===== config.mk =====
export PLATFORM = asap7
export DESIGN_NAME = ula_n_bits_seq
export DESIGN_NICKNAME = d
export VERILOG_FILES = /design/src/rtl/ula_pkg.sv /design/src/rtl/ula_mul_seq.sv /design/src/rtl/ula_n_bits_seq.sv
export SDC_FILE = /design/constraint.sdc
export NUM_CORES = 1
export LEC_CHECK = 0
export ABC_AREA = 1
export BUFFER_PORTS_ARGS = -buffer_cell BUFx4_ASAP7_75t_R
export CAP_MARGIN = 10
export CORE_MARGIN = 1.5
export CORE_UTILIZATION = 53
export CORNER = WC
export DETAILED_ROUTE_END_ITERATION = 12
export GPL_ROUTABILITY_DRIVEN = 0
export PLACE_DENSITY_LB_ADDON = 0.15
export SLEW_MARGIN = 25
export SYNTH_ARGS = -nofsm -noshare
export SYNTH_HDL_FRONTEND = slang
export SYNTH_SLANG_ARGS = --single-unit
export TNS_END_PERCENT = 10

===== constraint.sdc =====
# times in ps, capacitances in fF
create_clock -name clk -period 612 [get_ports clk]
set_clock_uncertainty 20 [all_clocks]
set_input_delay 91.8 -clock clk [delete_from_list [all_inputs] [get_ports clk]]
set_output_delay 91.8 -clock clk [all_outputs]
set_load 1 [all_outputs]

===== src/rtl/ula_pkg.sv =====
// Shared types for the sequential ULA: opcode map, FSM states and opcode width.
package ula_pkg;

    localparam int ULA_OP_W = 3;

    typedef enum logic [ULA_OP_W-1:0] {
        OP_ADD = 3'b000,
        OP_SUB = 3'b001,
        OP_AND = 3'b010,
        OP_OR  = 3'b011,
        OP_NOT = 3'b100,
        OP_XOR = 3'b101,
        OP_MUL = 3'b110,
        OP_ILL = 3'b111
    } ula_op_t;

    typedef enum logic [1:0] {
        IDLE = 2'b00,
        BUSY = 2'b01,
        DONE = 2'b10
    } ula_state_t;

endpackage


===== src/rtl/ula_mul_seq.sv =====
// Shift-add unsigned multiplier, one partial product per cycle.
// Only built when ULA_MUL_EN is defined; otherwise the ULA has no multiplier.
// start_i loads the operands; done_o is high in the last iteration cycle, when
// product_o already carries the complete 2*WIDTH-bit product.
`ifdef ULA_MUL_EN
module ula_mul_seq
    import ula_pkg::*;
#(
    parameter int WIDTH = 8
) (
    input  logic                 clk,
    input  logic                 rst_n,
    input  logic                 start_i,
    input  logic [WIDTH-1:0]     a_i,
    input  logic [WIDTH-1:0]     b_i,
    output logic                 done_o,
    output logic [2*WIDTH-1:0]   product_o
);

    localparam int              CNT_W    = $clog2(WIDTH) + 1;
    localparam logic [CNT_W-1:0] CNT_LAST = CNT_W'(WIDTH - 1);

    logic                 busy_q, busy_d;
    logic [CNT_W-1:0]     cnt_q, cnt_d;
    logic [2*WIDTH-1:0]   mcand_q, mcand_d;
    logic [WIDTH-1:0]     mplier_q, mplier_d;
    logic [2*WIDTH-1:0]   acc_q, acc_d;
    logic [2*WIDTH-1:0]   acc_sum;

    // The final iteration's sum is exposed directly so the result is usable
    // in the same cycle as done_o, giving exactly WIDTH busy cycles.
    assign done_o    = busy_q && (cnt_q == CNT_LAST);
    assign product_o = acc_sum;

    // One shift-add step per cycle; start overrides with fresh operands.
    always_comb begin
        acc_sum  = acc_q + (mplier_q[0] ? mcand_q : '0);
        acc_d    = acc_sum;
        mcand_d  = mcand_q << 1;
        mplier_d = mplier_q >> 1;
        cnt_d    = cnt_q;
        busy_d   = busy_q && !done_o;
        if (busy_q) begin
            cnt_d = cnt_q + CNT_W'(1);
        end
        if (start_i) begin
            busy_d   = 1'b1;
            cnt_d    = '0;
            mcand_d  = {{WIDTH{1'b0}}, a_i};
            mplier_d = b_i;
            acc_d    = '0;
        end
    end

    // Control state: reset abandons any multiply in flight.
    always_ff @(posedge clk or negedge rst_n) begin
        if (!rst_n) begin
            busy_q <= 1'b0;
            cnt_q  <= '0;
        end else begin
            busy_q <= busy_d;
            cnt_q  <= cnt_d;
        end
    end

    // Datapath registers only move while loading or iterating.
    always_ff @(posedge clk) begin
        if (start_i || busy_q) begin
            mcand_q  <= mcand_d;
            mplier_q <= mplier_d;
            acc_q    <= acc_d;
        end
    end

endmodule
`endif


===== src/rtl/ula_n_bits_seq.sv =====
// Registered N-bit ULA with valid/ready handshakes on both sides.
// Build option ULA_MUL_EN: when defined, opcode 110 is a WIDTH-cycle shift-add
// multiply through ula_mul_seq; when undefined, 110 is treated as illegal.
module ula_n_bits_seq
    import ula_pkg::*;
#(
    parameter int WIDTH = 8
) (
    input  logic                clk,
    input  logic                rst_n,
    input  logic                in_valid,
    output logic                in_ready,
    input  logic                cin,
    input  logic [WIDTH-1:0]    a,
    input  logic [WIDTH-1:0]    b,
    input  logic [ULA_OP_W-1:0] op,
    output logic                out_valid,
    input  logic                out_ready,
    output logic [WIDTH-1:0]    s,
    output logic                cout,
    output logic                zero,
    output logic                neg,
    output logic                ovf,
    output logic                err
);

    ula_state_t        state_q, state_d;
    logic [WIDTH-1:0]  s_q, s_d;
    logic              cout_q, cout_d;
    logic              zero_q, zero_d;
    logic              neg_q, neg_d;
    logic              ovf_q, ovf_d;
    logic              err_q, err_d;

    ula_op_t           op_in;
    logic              accept;
    logic              take;
    logic              take_mul;
    logic              load;

    logic [WIDTH:0]    add_w;
    logic [WIDTH:0]    sub_w;
    logic [WIDTH-1:0]  alu_s;
    logic              alu_c, alu_v, alu_e;
    logic [WIDTH-1:0]  ld_s;
    logic              ld_c, ld_v, ld_e;

    assign op_in     = ula_op_t'(op);
    assign in_ready  = (state_q == IDLE) || ((state_q == DONE) && out_ready);
    assign accept    = in_valid && in_ready;
    assign out_valid = (state_q == DONE);

    assign s    = s_q;
    assign cout = cout_q;
    assign zero = zero_q;
    assign neg  = neg_q;
    assign ovf  = ovf_q;
    assign err  = err_q;

`ifdef ULA_MUL_EN
    logic                mul_start;
    logic                mul_done;
    logic [2*WIDTH-1:0]  mul_prod;

    assign take_mul  = (op_in == OP_MUL);
    assign mul_start = take && take_mul;

    ula_mul_seq #(
        .WIDTH(WIDTH)
    ) u_mul (
        .clk       (clk),
        .rst_n     (rst_n),
        .start_i   (mul_start),
        .a_i       (a),
        .b_i       (b),
        .done_o    (mul_done),
        .product_o (mul_prod)
    );
`else
    assign take_mul = 1'b0;
`endif

    // Single-cycle operations; anything not handled here is flagged illegal.
    // SUB borrow is the wrap bit of the (WIDTH+1)-bit difference.
    always_comb begin
        add_w = {1'b0, a} + {1'b0, b} + {{WIDTH{1'b0}}, cin};
        sub_w = {1'b0, a} - {1'b0, b} - {{WIDTH{1'b0}}, cin};
        alu_s = '0;
        alu_c = 1'b0;
        alu_v = 1'b0;
        alu_e = 1'b0;
        case (op_in)
            OP_ADD: begin
                alu_s = add_w[WIDTH-1:0];
                alu_c = add_w[WIDTH];
                alu_v = (a[WIDTH-1] == b[WIDTH-1]) && (add_w[WIDTH-1] != a[WIDTH-1]);
            end
            OP_SUB: begin
                alu_s = sub_w[WIDTH-1:0];
                alu_c = sub_w[WIDTH];
                alu_v = (a[WIDTH-1] != b[WIDTH-1]) && (sub_w[WIDTH-1] != a[WIDTH-1]);
            end
            OP_AND: alu_s = a & b;
            OP_OR:  alu_s = a | b;
            OP_NOT: alu_s = ~a;
            OP_XOR: alu_s = a ^ b;
            default: alu_e = 1'b1;
        endcase
    end

    // FSM next state: decides when a new op is taken and when results load.
    always_comb begin
        state_d = state_q;
        take    = 1'b0;
        load    = 1'b0;
        ld_s    = alu_s;
        ld_c    = alu_c;
        ld_v    = alu_v;
        ld_e    = alu_e;
        case (state_q)
            IDLE: begin
                take = accept;
            end
`ifdef ULA_MUL_EN
            BUSY: begin
                if (mul_done) begin
                    state_d = DONE;
                    load    = 1'b1;
                    ld_s    = mul_prod[WIDTH-1:0];
                    ld_c    = |mul_prod[2*WIDTH-1:WIDTH];
                    ld_v    = 1'b0;
                    ld_e    = 1'b0;
                end
            end
`endif
            DONE: begin
                if (out_ready) begin
                    take = accept;
                    if (!accept) begin
                        state_d = IDLE;
                    end
                end
            end
            default: begin
                state_d = IDLE;
            end
        endcase
        if (take) begin
            if (take_mul) begin
                state_d = BUSY;
            end else begin
                state_d = DONE;
                load    = 1'b1;
            end
        end
    end

    // Result registers hold until a new result loads; flags follow final s.
    always_comb begin
        s_d    = s_q;
        cout_d = cout_q;
        zero_d = zero_q;
        neg_d  = neg_q;
        ovf_d  = ovf_q;
        err_d  = err_q;
        if (load) begin
            s_d    = ld_s;
            cout_d = ld_c;
            zero_d = (ld_s == '0);
            neg_d  = ld_s[WIDTH-1];
            ovf_d  = ld_v;
            err_d  = ld_e;
        end
    end

    // State and result registers, all cleared by reset.
    always_ff @(posedge clk or negedge rst_n) begin
        if (!rst_n) begin
            state_q <= IDLE;
            s_q     <= '0;
            cout_q  <= 1'b0;
            zero_q  <= 1'b0;
            neg_q   <= 1'b0;
            ovf_q   <= 1'b0;
            err_q   <= 1'b0;
        end else begin
            state_q <= state_d;
            s_q     <= s_d;
            cout_q  <= cout_d;
            zero_q  <= zero_d;
            neg_q   <= neg_d;
            ovf_q   <= ovf_d;
            err_q   <= err_d;
        end
    end

endmodule


==> results list, run 1 <==
- Port Buf Inserts: 38
* Leakage power figure: 350 nW
- Initial Utilization: 55.7%
- The tightest min-delay check is of the in -> async type.
- First-pass GRT wire length: 959 um
* Ratio of routed vias to standard cells: 5.92
- A synthesized cell averages 0.108 um^2.
- In this run the clock root is driven by a BUFx2.
- Measured in cells, the most critical reg-to-reg path has a length of 7.
- At the pin with the least slew margin, the transition time is 141 ps.
- For this run, the number of Yosys warnings is 1.
- Synthesized instance count: 283
* Critical path buffers and inverters: 3
* Number of nets in the finished design: 360
- STA classifies the critical path endpoint as a flip-flop.
- Total power: 0.0000889 W
- After synthesis, the netlist uses 33 different library cells.
* Number of failing setup endpoints in the final timing report: 0
* Final worst hold slack: 9.00 ps
* Net Sw Frac: 42.6%
- Routed wire length per instance: 1.48 um
* Drt initial violations: 22
- Entering global routing, the biggest net connects 20 pins.
- The tool flagged a number of max-cap violations equal to 0.
- Number of antenna diodes: 0
- The synthesized design spends more area on one cell type than any other, namely DFFASRHQNx1.
- After synthesis, the cell types taking the most area are DFFASRHQNx1 (16%), NAND2x1 (13%), OAI21x1 (10%).
- For this run the aggregate overflow at the end of global routing stands at 0.
- In this run, post-CTS hold repair placed 0 buffers.
- Cell Area, Synth: 30.7 um^2
- Of the total power, combinational logic draws 64.0%.
- After detailed routing, the number of remaining DRC violations is 0.
- Once layout is complete, the cells apart from fillers number 385.
* Reg-to-reg startpoint: state_q[1]
- The share of the Yosys chip area taken by registers is 16.1%.
- The worst path uses 82.9% of the clock period.
- RR Endpoint: err
* Crit-path max FO: 5
- The die is 10.6 um wide.
- TritonCTS built the clock tree.
- Latest clock arrival within the worst-skew pair: 61 ps
- Number of buffers created by CTS: 3
* Net switching component of the power: 0.0000379 W
- Number of register bits inferred by synthesis: 13
* Power per unit of standard cell area: 2450 mW/mm^2
* Top cell by count, worst path: OAI21x1
* Commonest register cell after synthesis: DFFASRHQNx1
- For flop-to-flop paths, the worst setup slack is 201 ps.
- Worst slew slack as a fraction of its limit: 56.0%
* Std cell rows: 27
* Relative contribution of the clock network to total power: 12.8%
- Ratio of cells with drive above 1 in the final layout: 26.9%
- Data arrival at the endpoint of the critical path: 520 ps
- Setup total negative slack on the finished layout was measured at 0 ps.
- Cell chain of the critical path: BUFx4, INVx1, NAND2x1, OAI21x1, OAI21x1, FAx1, INVx1, NAND2x1, AO21x1, XOR2x2, OAI21x1, AOI21x1, NOR2x1, AO21x1
- After clock tree synthesis, the repair step resized 0 gates.
* Fraction of registers with async set or reset after synthesis: 100%
* HPWL after detailed placement: 506 um
- The flow ran to the end, and the final reports show no timing, DRC or antenna violations.
- By startpoint and endpoint, the worst setup path is classified as in -> reg.
* Core outline area: 55.1 um^2
- Crit-path slowest cell: FAx1
- Once placement completed, the tool counted placed cells totaling 381.
- Most numerous cell types in the synthesized netlist: INVx1 (54), NAND2x1 (47), OAI21x1 (27)
- Clock Sinks: 13
- Dominant delay contributor by cell family on the critical path: compound AO/OA/AOI/OAI gates
- IO Count: 39
* Critical path launch point type: primary input
- Number of inserted filler cells in the final layout: 341
* Required time at the endpoint of the critical path: 625 ps
- The worst-case IR drop observed on VDD is 0.000505 V.
* Hold Violations, Final: 0
- Proportion of netlist area held by the largest area contributor: 16.1%
* Largest stage delay on the critical path: 49 ps
* Syn-to-layout area delta: 18.5%
- The floorplan step set the die height to 10.6 um.
- Most numerous cell in the Yosys netlist: INVx1
- Buffers added to address setup during post-CTS repair amount to 0.
- Area of the die: 113 um^2
* Total Wirelength: 570 um
- Count of pins over their slew limit: 0
- Setup repair after global routing missed its margin: false
- 1st-pass router iterations: 3
* Flop pwr share: 23.2%
- H-Tree Depth: 1
- Vias: 2280
* Internal cell power: 0.0000507 W
- Global routing used 6.39% of the available tracks.
- Clock period minus final worst setup slack: 507 ps
* Max Fclk: 1970 MHz
- Once detail routing completed, the nets flagged for antenna violations numbered 0.
* Via count of the first global-routing pass: 2176
* Clock-pin slew reported for the worst setup and hold paths after clock tree synthesis: 36 ps
* CTS Buffer Depth: 2
worst reg2reg max path: cells and delay by family, from the launching register on:
family | cells | stage delay, ps
AOI/OAI and AO/OA | 1 | 24
buffers and inverters | 3 | 157
DFF | 1 | 86
and+or+nand+nor | 3 | 101
how the worst max path moves through the flow:
stage / startpoint / end / slack [ps] / depth (start not counted)
4_1_cts: a[2] / s[6] / 106 / 14
5_1_grt: a[0] / s[6] / 84 / 14
3_3_place_gp: a[2] / s[6] / 43 / 14
3_5_place_dp: a[2] / s[6] / 37 / 14
6_report: a[2] / s[6] / 105 / 14
2_1_floorplan: b[0] / s[6] / 75 / 13
sequential cells by signal, summed over array words and instances (netlist names):
register	cells
state_q	1
ovf	1
zero	1
cout	1
s	8
err	1
layout make-up:
cell class	instances	area, um^2	area share, %
well taps	54	1.57	4.33
clock buffers	4	0.292	0.802
repair buffers	40	4.02	11.1
tie cells	13	0.569	1.56
multi-input cells	201	22.2	61.1
flip-flops and latches	13	4.93	13.6
inverters	60	2.77	7.62
through the flow:
| stage | cell area (um^2) | setup WS [ps] | util, % |
|---|---|---|---|
| global route | 36.4 | 84.0 | 66.0 |
| CTS | 36.4 | 106 | 66.0 |
| global placement | 36.1 | 43.0 | 65.4 |
| finish | 36.4 | 105 | 66.0 |
| floorplan | 31.2 | 74.6 | - |
| detailed placement | 36.1 | 37.0 | 65.4 |
cell families after synthesis:
family / after synthesis / synth area share (%)
XOR/XNOR: 15 / 7.94
AO/OA/AOI/OAI: 69 / 25.7
other: 1 / 0.143
adder cells (fa/ha/maj): 6 / 3.52
AND/OR/NAND/NOR: 111 / 35.3
buffers and inverters: 68 / 11.4
flip-flops: 13 / 16.1
power groups by stage:
stage           logic, W  registers (W)  clock network (W)
2_1_floorplan  0.0000433      0.0000209                  0
3_3_place_gp   0.0000568      0.0000210                  0
3_5_place_dp   0.0000572      0.0000211                  0
4_1_cts        0.0000574      0.0000207          0.0000114
5_1_grt        0.0000602      0.0000209          0.0000120
6_report       0.0000569      0.0000207          0.0000114
routing by layer:
layer,routed length [um],track usage [%],vias up
M7,0,0,-
M6,0,0,0
M5,30,2.13,2
M4,47,1.44,24
M3,272,12.6,109
M2,219,14.7,1193
M1,-,-,952
placed cells by master (no fill, tap or decap), types with 2 or more instances in the layout:
cell type / instances
OR4x1: 2
FAx1: 4
XNOR2x2: 2
NOR3x1: 3
NAND2x1: 47
BUFx4: 38
AND2x2: 17
AO21x1: 12
XOR2x2: 11
OAI21x1: 27
TIEHIx1: 13
AOI22x1: 4
INVx4: 2
INVx1: 54
AO22x1: 3
AND3x1: 5
INVx2: 4
AOI21x1: 20
MAJx2: 2
DFFASRHQNx1: 13
NAND3x1: 9
NAND2x2: 2
NOR2x1: 23
OR2x2: 2
BUFx2: 6
Note: power is estimated with default switching activity, not from simulation.
==> inputs of run 2 (changes only) <==
CORE_UTILIZATION = 52   (was 53)
clock period = 418 ps   (was 612 ps; I/O delays follow)
==> run 2 against run 1 <==
Effect of this change:
- the run now ends with setup timing unresolved
- global-route usage is 0.57 points higher
- via count is 17% higher
- sequential cell count stayed put
- core utilization is 10 points higher
- die area is 1.4% higher
- register-to-register slack worse by 170 ps
- cell count is 23% higher
- critical path depth stayed put
- sequential share of layout area is 2.4 points lower
- non-clock buffer count is 86 higher
- critical path type unchanged
- critical endpoint unchanged
- largest cell class unchanged
- largest power group unchanged
==> results list, run 2 (synthesis gave the netlist of run 1 again) <==
- The clock latency reported for the late side of the worst-skew pair is 60 ps (about the same).
- Number of buffers created by CTS: 3 (unchanged)
- The area growth from synthesis to layout is 43.9%.
- The number of global-route vias before repair came to 2548 (+17%).
- Hold Violations, Final: 0 (unchanged)
* Crit-path max FO: 3 (-2)
- The effective utilization at floorplan is 52.9% (-2.7 points).
- Drt initial violations: 29 (+32%)
- Violated checks: setup timing
* Leading cell type in the layout, fill and taps excluded: BUFx2
- Leakage power figure: 480 nW (+37%)
- Crit-path slowest cell: XOR2x2
* Port Buf Inserts: 38 (unchanged)
* Share of the clock period used by the worst path after layout: 101%
* Setup ws final: -2.86 ps (-108 ps)
* Power per unit of standard cell area: 3360 mW/mm^2 (+37%)
- Most frequent cells in the layout: BUFx2 (73), INVx1 (52), NAND2x1 (46)
* Clock Sinks: 13 (unchanged)
* Multi-input gate area in the final layout: 22.4 um^2 (+1.1%)
- Clock root buffer master: BUFx2
- Setup Crit Path Kind: in -> reg
* Cell chain of the critical path: BUFx12f, INVx4, MAJx2, INVx2, FAx1, INVx1, OAI21x1, NAND3x1, AND2x2, AOI21x1, XOR2x2, AOI21x1, NOR2x1, AO21x1
- Count of pins over their slew limit: 0 (unchanged)
- Final worst hold slack: 3.47 ps (-5.53 ps)
* Data arrival at the endpoint of the critical path: 434 ps (-86 ps)
- The full die area came to 114 um^2 (+1.4%).
- Antenna Violating Nets Remaining: 0 (unchanged)
- Critical Path End Type: flip-flop
- The flip-flop count of the largest register, all copies and words added came to 8 (unchanged).
- The min-delay analysis places its worst path in the category in -> async.
- The routed length per placed instance was 1.36 um (-8.5%).
- Ratio of routed vias to standard cells: 5.63 (-5.0%)
- The worst voltage drop across the vdd grid is 0.000853 V (+69%).
* Die Span Y: 10.7 um (+0.69%)
- Register area: 4.93 um^2 (unchanged)
- Number of failing setup endpoints in the final timing report: 2 (+2)
- Subtracting the final worst setup slack from the clock period gives 421 ps.
- Number of inserted filler cells in the final layout: 337 (-1.2%)
- Pin count of the biggest net entering global routing: 20 (unchanged)
- Max Fclk: 2380 MHz
* Total Wirelength: 641 um (+12%)
- The maximum single-stage delay on the critical path is 50 ps (about the same).
- Clock-pin slew reported for the worst setup and hold paths after clock tree synthesis: 36 ps (about the same)
- The worst slew margin relative to its limit is 56.7% (+0.65 points).
- Std cell rows: 28 (+3.7%)
* Overall global routing resource usage: 6.96% (+0.57 points)
- Setup repair after global routing could not meet its margin everywhere.
- The number of nets in the layout is 446 (+24%).
* Total power: 0.000148 W (+67%)
- The data required time of the worst path came to 431 ps (-194 ps).
- 1st-pass router iterations: 3 (unchanged)
* Critical path launch point type: primary input
- The slew at the pin closest to its max-slew limit is 139 ps (-2.07 ps).
* Ratio of cells with drive above 1 in the final layout: 43.2% (+16 points)
* HPWL after detailed placement: 568 um (+12%)
- Core outline area: 58.0 um^2 (+5.2%)
- TritonCTS clock tree: done
* Number of antenna diodes: 0 (unchanged)
* End-of-flow core utilization: 76.2% (+10 points)
- CTS Buffer Depth: 2 (unchanged)
- IO Count: 39 (unchanged)
* Total negative slack for setup checks: -4.05 ps (-4.05 ps)
* Top cell by count, worst path: AOI21x1
* Flop-to-flop setup slack: 27 ps (-174 ps)
- First-pass GRT wire length: 1.05 mm (+9.6%)
- Vias: 2662 (+17%)
- Max cap viols: 0 (unchanged)
- The chip width came to 10.7 um (+0.69%).
- The post-route DRC violation count came to 0 (unchanged).
- Critical path buffers and inverters: 4 (+1)
- The run finished, with violations left.
* Dominant delay contributor by cell family on the critical path: compound AO/OA/AOI/OAI gates
- The maximum level of the CTS H-tree was 1 (unchanged).
- The total overflow reported by the global router came to 0 (unchanged).
==> run 2: layout make-up <==
| type | instances | area share [%] |
|---|---|---|
| tie | 13 | 1.29 |
| sequential | 13 | 11.2 |
| timing repair buffer | 126 | 26.0 |
| multi-input combinational | 201 | 50.8 |
| clock buffer | 4 | 0.661 |
| tap | 56 | 3.70 |
| inverter | 60 | 6.41 |
==> run 2: per-layer routing <==
layer  up-vias  global-route usage, %  wire length (um)
M1        1124                      -                 -
M2        1397                   15.5               244
M3         120                   15.2               334
M4          21                  0.897                39
M5           0                   1.75                23
M6           0                      0                 0
M7           -                      0                 0
==> run 2: worst paths after layout <==
check / startpoint / endpoint / cells after the start
hold / removal: rst_n / cout / 2
min in group clk: in_valid / state_q[1] / 2
hold reg to reg: s[4] / s[4] / 1
max in group asynchronous: rst_n / s[2] / 2
setup / recovery: a[0] / s[6] / 14
setup reg to reg: state_q[1] / err / 7
==> run 2: repair_timing <==
item                                    4_1_cts  5_1_grt
setup buffers                                 1        3
resized for setup                            16        9
pin swaps                                    16       14
hold endpoints to repair                     13        0
endpoints found under the setup margin        3        3
hold buffers                                  1        0
==> run 2: through the flow <==
| stage | std cells | instance area, um^2 | worst slack [ps] |
|---|---|---|---|
| global route | 473 | 44.1 | -18.8 |
| CTS | 470 | 43.4 | -15.8 |
| floorplan | 295 | 31.4 | -69.1 |
| finish | 473 | 44.1 | -2.86 |
| detailed placement | 464 | 42.4 | -100 |
| global placement | 464 | 42.4 | -92.4 |
==> run 2: report_power, final <==
| group | switching [W] | total, W | internal, W |
|---|---|---|---|
| logic | 0.0000489 | 0.000102 | 0.0000522 |
| clock network | 0.00000885 | 0.0000164 | 0.00000754 |
| registers | 0.00000186 | 0.0000302 | 0.0000284 |
| total | 0.0000596 | 0.000148 | 0.0000881 |
==> inputs of run 3 (changes only) <==
MAX_ROUTING_LAYER = M5   (was unset)
REMOVE_ABC_BUFFERS = 1   (was unset)
==> run 3 against run 2 <==
Effect of this change:
- the run still ends with setup timing unresolved
- setup slack gained 1.3 ps
- combinational power about the same
- first-iteration DRC count is 79% lower
- sequential power barely moved
- critical path depth stayed put
- non-clock buffer count increased by 3
- cell area grew 0.23%
- clock power about the same
- global-route usage up 2.5 points
- core utilization is 0.18 points higher
- sequential share of layout area barely moved
- sequential cell count stayed put
- largest cell class unchanged
- largest power group unchanged
==> results list, run 3 (synthesis gave the netlist of run 1 again) <==
* Latest clock arrival within the worst-skew pair: 62 ps (+2 ps)
- HP Class: in -> reg
- The post-route DRC violation count is 0 (unchanged).
* Leading cell type in the layout, fill and taps excluded: BUFx2
- The path with the worst hold slack has its endpoint at state_q[1].
* Final worst hold slack: 17.9 ps (+14.4 ps)
- RR Endpoint: err
- The critical path is of the in -> reg type.
- Data arrival at the endpoint of the critical path: 434 ps (about the same)
- The number of endpoints failing setup at the final stage came to 2 (unchanged).
- The first-pass GRT wire length was 1.10 mm (+4.3%).
- Internal cell power: 0.0000879 W (-0.14%)
- The relative contribution of sequential cells to total power came to 20.4% (about the same).
* Worst hold start: in_valid
- Initial Utilization: 52.9% (unchanged)
- The remaining antenna violation count after routing was 0 (unchanged).
- The largest net degree at the start of global routing was 20 (unchanged).
* IO Count: 39 (unchanged)
- Leakage power figure: 480 nW (about the same)
- The slack of the worst reg-to-reg path is 27 ps (about the same).
- The total overflow reported by the global router came to 0 (unchanged).
- Total Wirelength: 634 um (-1.1%)
- Most frequent cells in the layout: BUFx2 (79), INVx1 (51), NAND2x1 (46)
* Syn-to-layout area delta: 44.3%
* Worst slew slack as a fraction of its limit: 56.8% (+0.18 points)
- Number of cells on the worst hold path: 2
* Max IR drop VDD: 0.000747 V (-12%)
- The buffers plus inverters on the worst setup path was 3 (-1).
* TritonCTS clock tree: done
- The net load switching power is 0.0000599 W (+0.48%).
* End-of-flow core utilization: 76.3% (+0.18 points)
- Multi-input gate area in the final layout: 22.4 um^2 (unchanged)
- The power density over the cells is 3350 mW/mm^2 (-0.12%).
- Clock root buffer master: BUFx2
- The die span in y is 10.7 um (unchanged).
* H-Tree Depth: 1 (unchanged)
- 1st-pass router iterations: 4 (+1)
* Clock period minus final worst setup slack: 420 ps (-1.33 ps)
* Cell chain of the critical path: BUFx12f, XNOR2x1, INVx4, NAND2x2, OAI21x1, FAx1, INVx1, NAND2x1, AO21x1, XOR2x2, OAI21x1, AOI21x1, NOR2x1, AO21x1
* Outcome: finished, violations left
- Number of buffers created by CTS: 3 (unchanged)
* Reg-to-reg startpoint: state_q[1]
- Critical path launch point type: primary input
* Combinational Power Share: 68.4% (about the same)
* Critical Path End Type: flip-flop
- The routed length per placed instance was 1.33 um (-1.7%).
* Clock Sinks: 13 (unchanged)
- Hold Violations, Final: 0 (unchanged)
- Max Fclk: 2380 MHz (+0.32%)
* HPWL after detailed placement: 578 um (+1.8%)
- The final critical-path share of the clock period was 100% (-0.32 points).
* Setup repair after global routing missed its margin: true
- Drt initial violations: 6 (-79%)
- Crit-path slowest cell: XOR2x2
* Net Sw Frac: 40.4% (+0.15 points)
- Count of pins over their slew limit: 0 (unchanged)
- The number of cells traversed by the worst register-to-register path was 7 (unchanged).
- Worst slew pin tran: 138 ps (-0.567 ps)
- Ratio of cells with drive above 1 in the final layout: 43.8% (+0.64 points)
- The checks that failed: setup timing.
* Clock-pin slew reported for the worst setup and hold paths after clock tree synthesis: 35 ps (about the same)
* Total power: 0.000148 W (+0.11%)
* Number of antenna diodes: 0 (unchanged)
* Number of inserted filler cells in the final layout: 331 (-1.8%)
- The maximum fanout along the worst path came to 4 (+1).
- CTS Buffer Depth: 2 (unchanged)
- The number of buffers inserted by port buffering was 38 (unchanged).
* Setup ws final: -1.54 ps (+1.33 ps)
- Vias: 2665 (+0.11%)
- The global-route total usage across every layer came to 9.42% (+2.5 points).
- Required time at the endpoint of the critical path: 432 ps (+2 ps)
* DIE WIDTH: 10.7 um (unchanged)
- The number of vias per cell came to 5.60 (-0.52%).
- The area of the placeable core is 58.0 um^2 (unchanged).
* Number of flip-flops in the largest register: 8 (unchanged)
- Number of nets in the finished design: 449 (+0.67%)
- Max cap viols: 0 (unchanged)
- Register area: 4.93 um^2 (unchanged)
* Relative contribution of the clock network to total power: 11.3% (+0.2 points)
* Via count of the first global-routing pass: 2609 (+2.4%)
- Area of the die: 114 um^2 (unchanged)
- The row count was 28 (unchanged).
- Dominant delay contributor by cell family on the critical path: compound AO/OA/AOI/OAI gates
- The maximum single-stage delay on the critical path is 43 ps (-8 ps).
run 3: how the worst max path moves through the flow:
| stage | endpoint | slack (ps) | cells after the start | start |
|---|---|---|---|---|
| 3_5_place_dp | s[6] | -102 | 14 | a[0] |
| 3_3_place_gp | s[6] | -96 | 14 | a[0] |
| 6_report | s[6] | -2 | 14 | a[2] |
| 2_1_floorplan | s[6] | -73 | 13 | b[2] |
| 4_1_cts | s[6] | -8 | 14 | b[2] |
| 5_1_grt | s[6] | -15 | 14 | a[2] |
run 3: area by class of cell:
type / instances / share of cell area, %
tie: 13 / 1.29
timing repair buffer: 129 / 26.2
tap: 56 / 3.69
sequential: 13 / 11.1
clock buffer: 4 / 0.659
multi-input combinational: 201 / 50.7
inverter: 60 / 6.36
run 3: what timing repair did:
action / 4_1_cts / 5_1_grt
setup endpoints to repair: 3 / 2
hold buffers: 1 / 1
endpoints found under the hold margin: 13 / 4
resized for setup: 20 / 3
setup buffers: 1 / 2
pin swaps: 15 / 11
run 3: per-stage QoR:
stage	TNS, ps	instance area, um^2	worst slack (ps)	cells
6_report	-2.60	44.3	-1.54	476
5_1_grt	-27.7	44.3	-14.9	476
4_1_cts	-12.3	43.8	-7.64	473
3_5_place_dp	-693	42.6	-102	467
3_3_place_gp	-645	42.6	-95.9	467
2_1_floorplan	-219	30.5	-73.3	287
run 3: metal layers:
metal / track usage (%) / routed length [um] / up-vias
M7: - / 0 / -
M5: 2.08 / 21 / 0
M2: 15.7 / 243 / 1406
M4: 1.26 / 47 / 19
M1: - / - / 1131
M3: 15.8 / 321 / 109
M6: - / 0 / 0
run 3: power groups by stage:
stage	Sequential [W]	Combinational, W	Clock [W]
final	0.0000302	0.000101	0.0000167
after global placement	0.0000308	0.0000975	0
after detailed placement	0.0000309	0.0000989	0
after floorplan	0.0000306	0.0000610	0
after global routing	0.0000304	0.000107	0.0000178
after CTS	0.0000303	0.000101	0.0000168
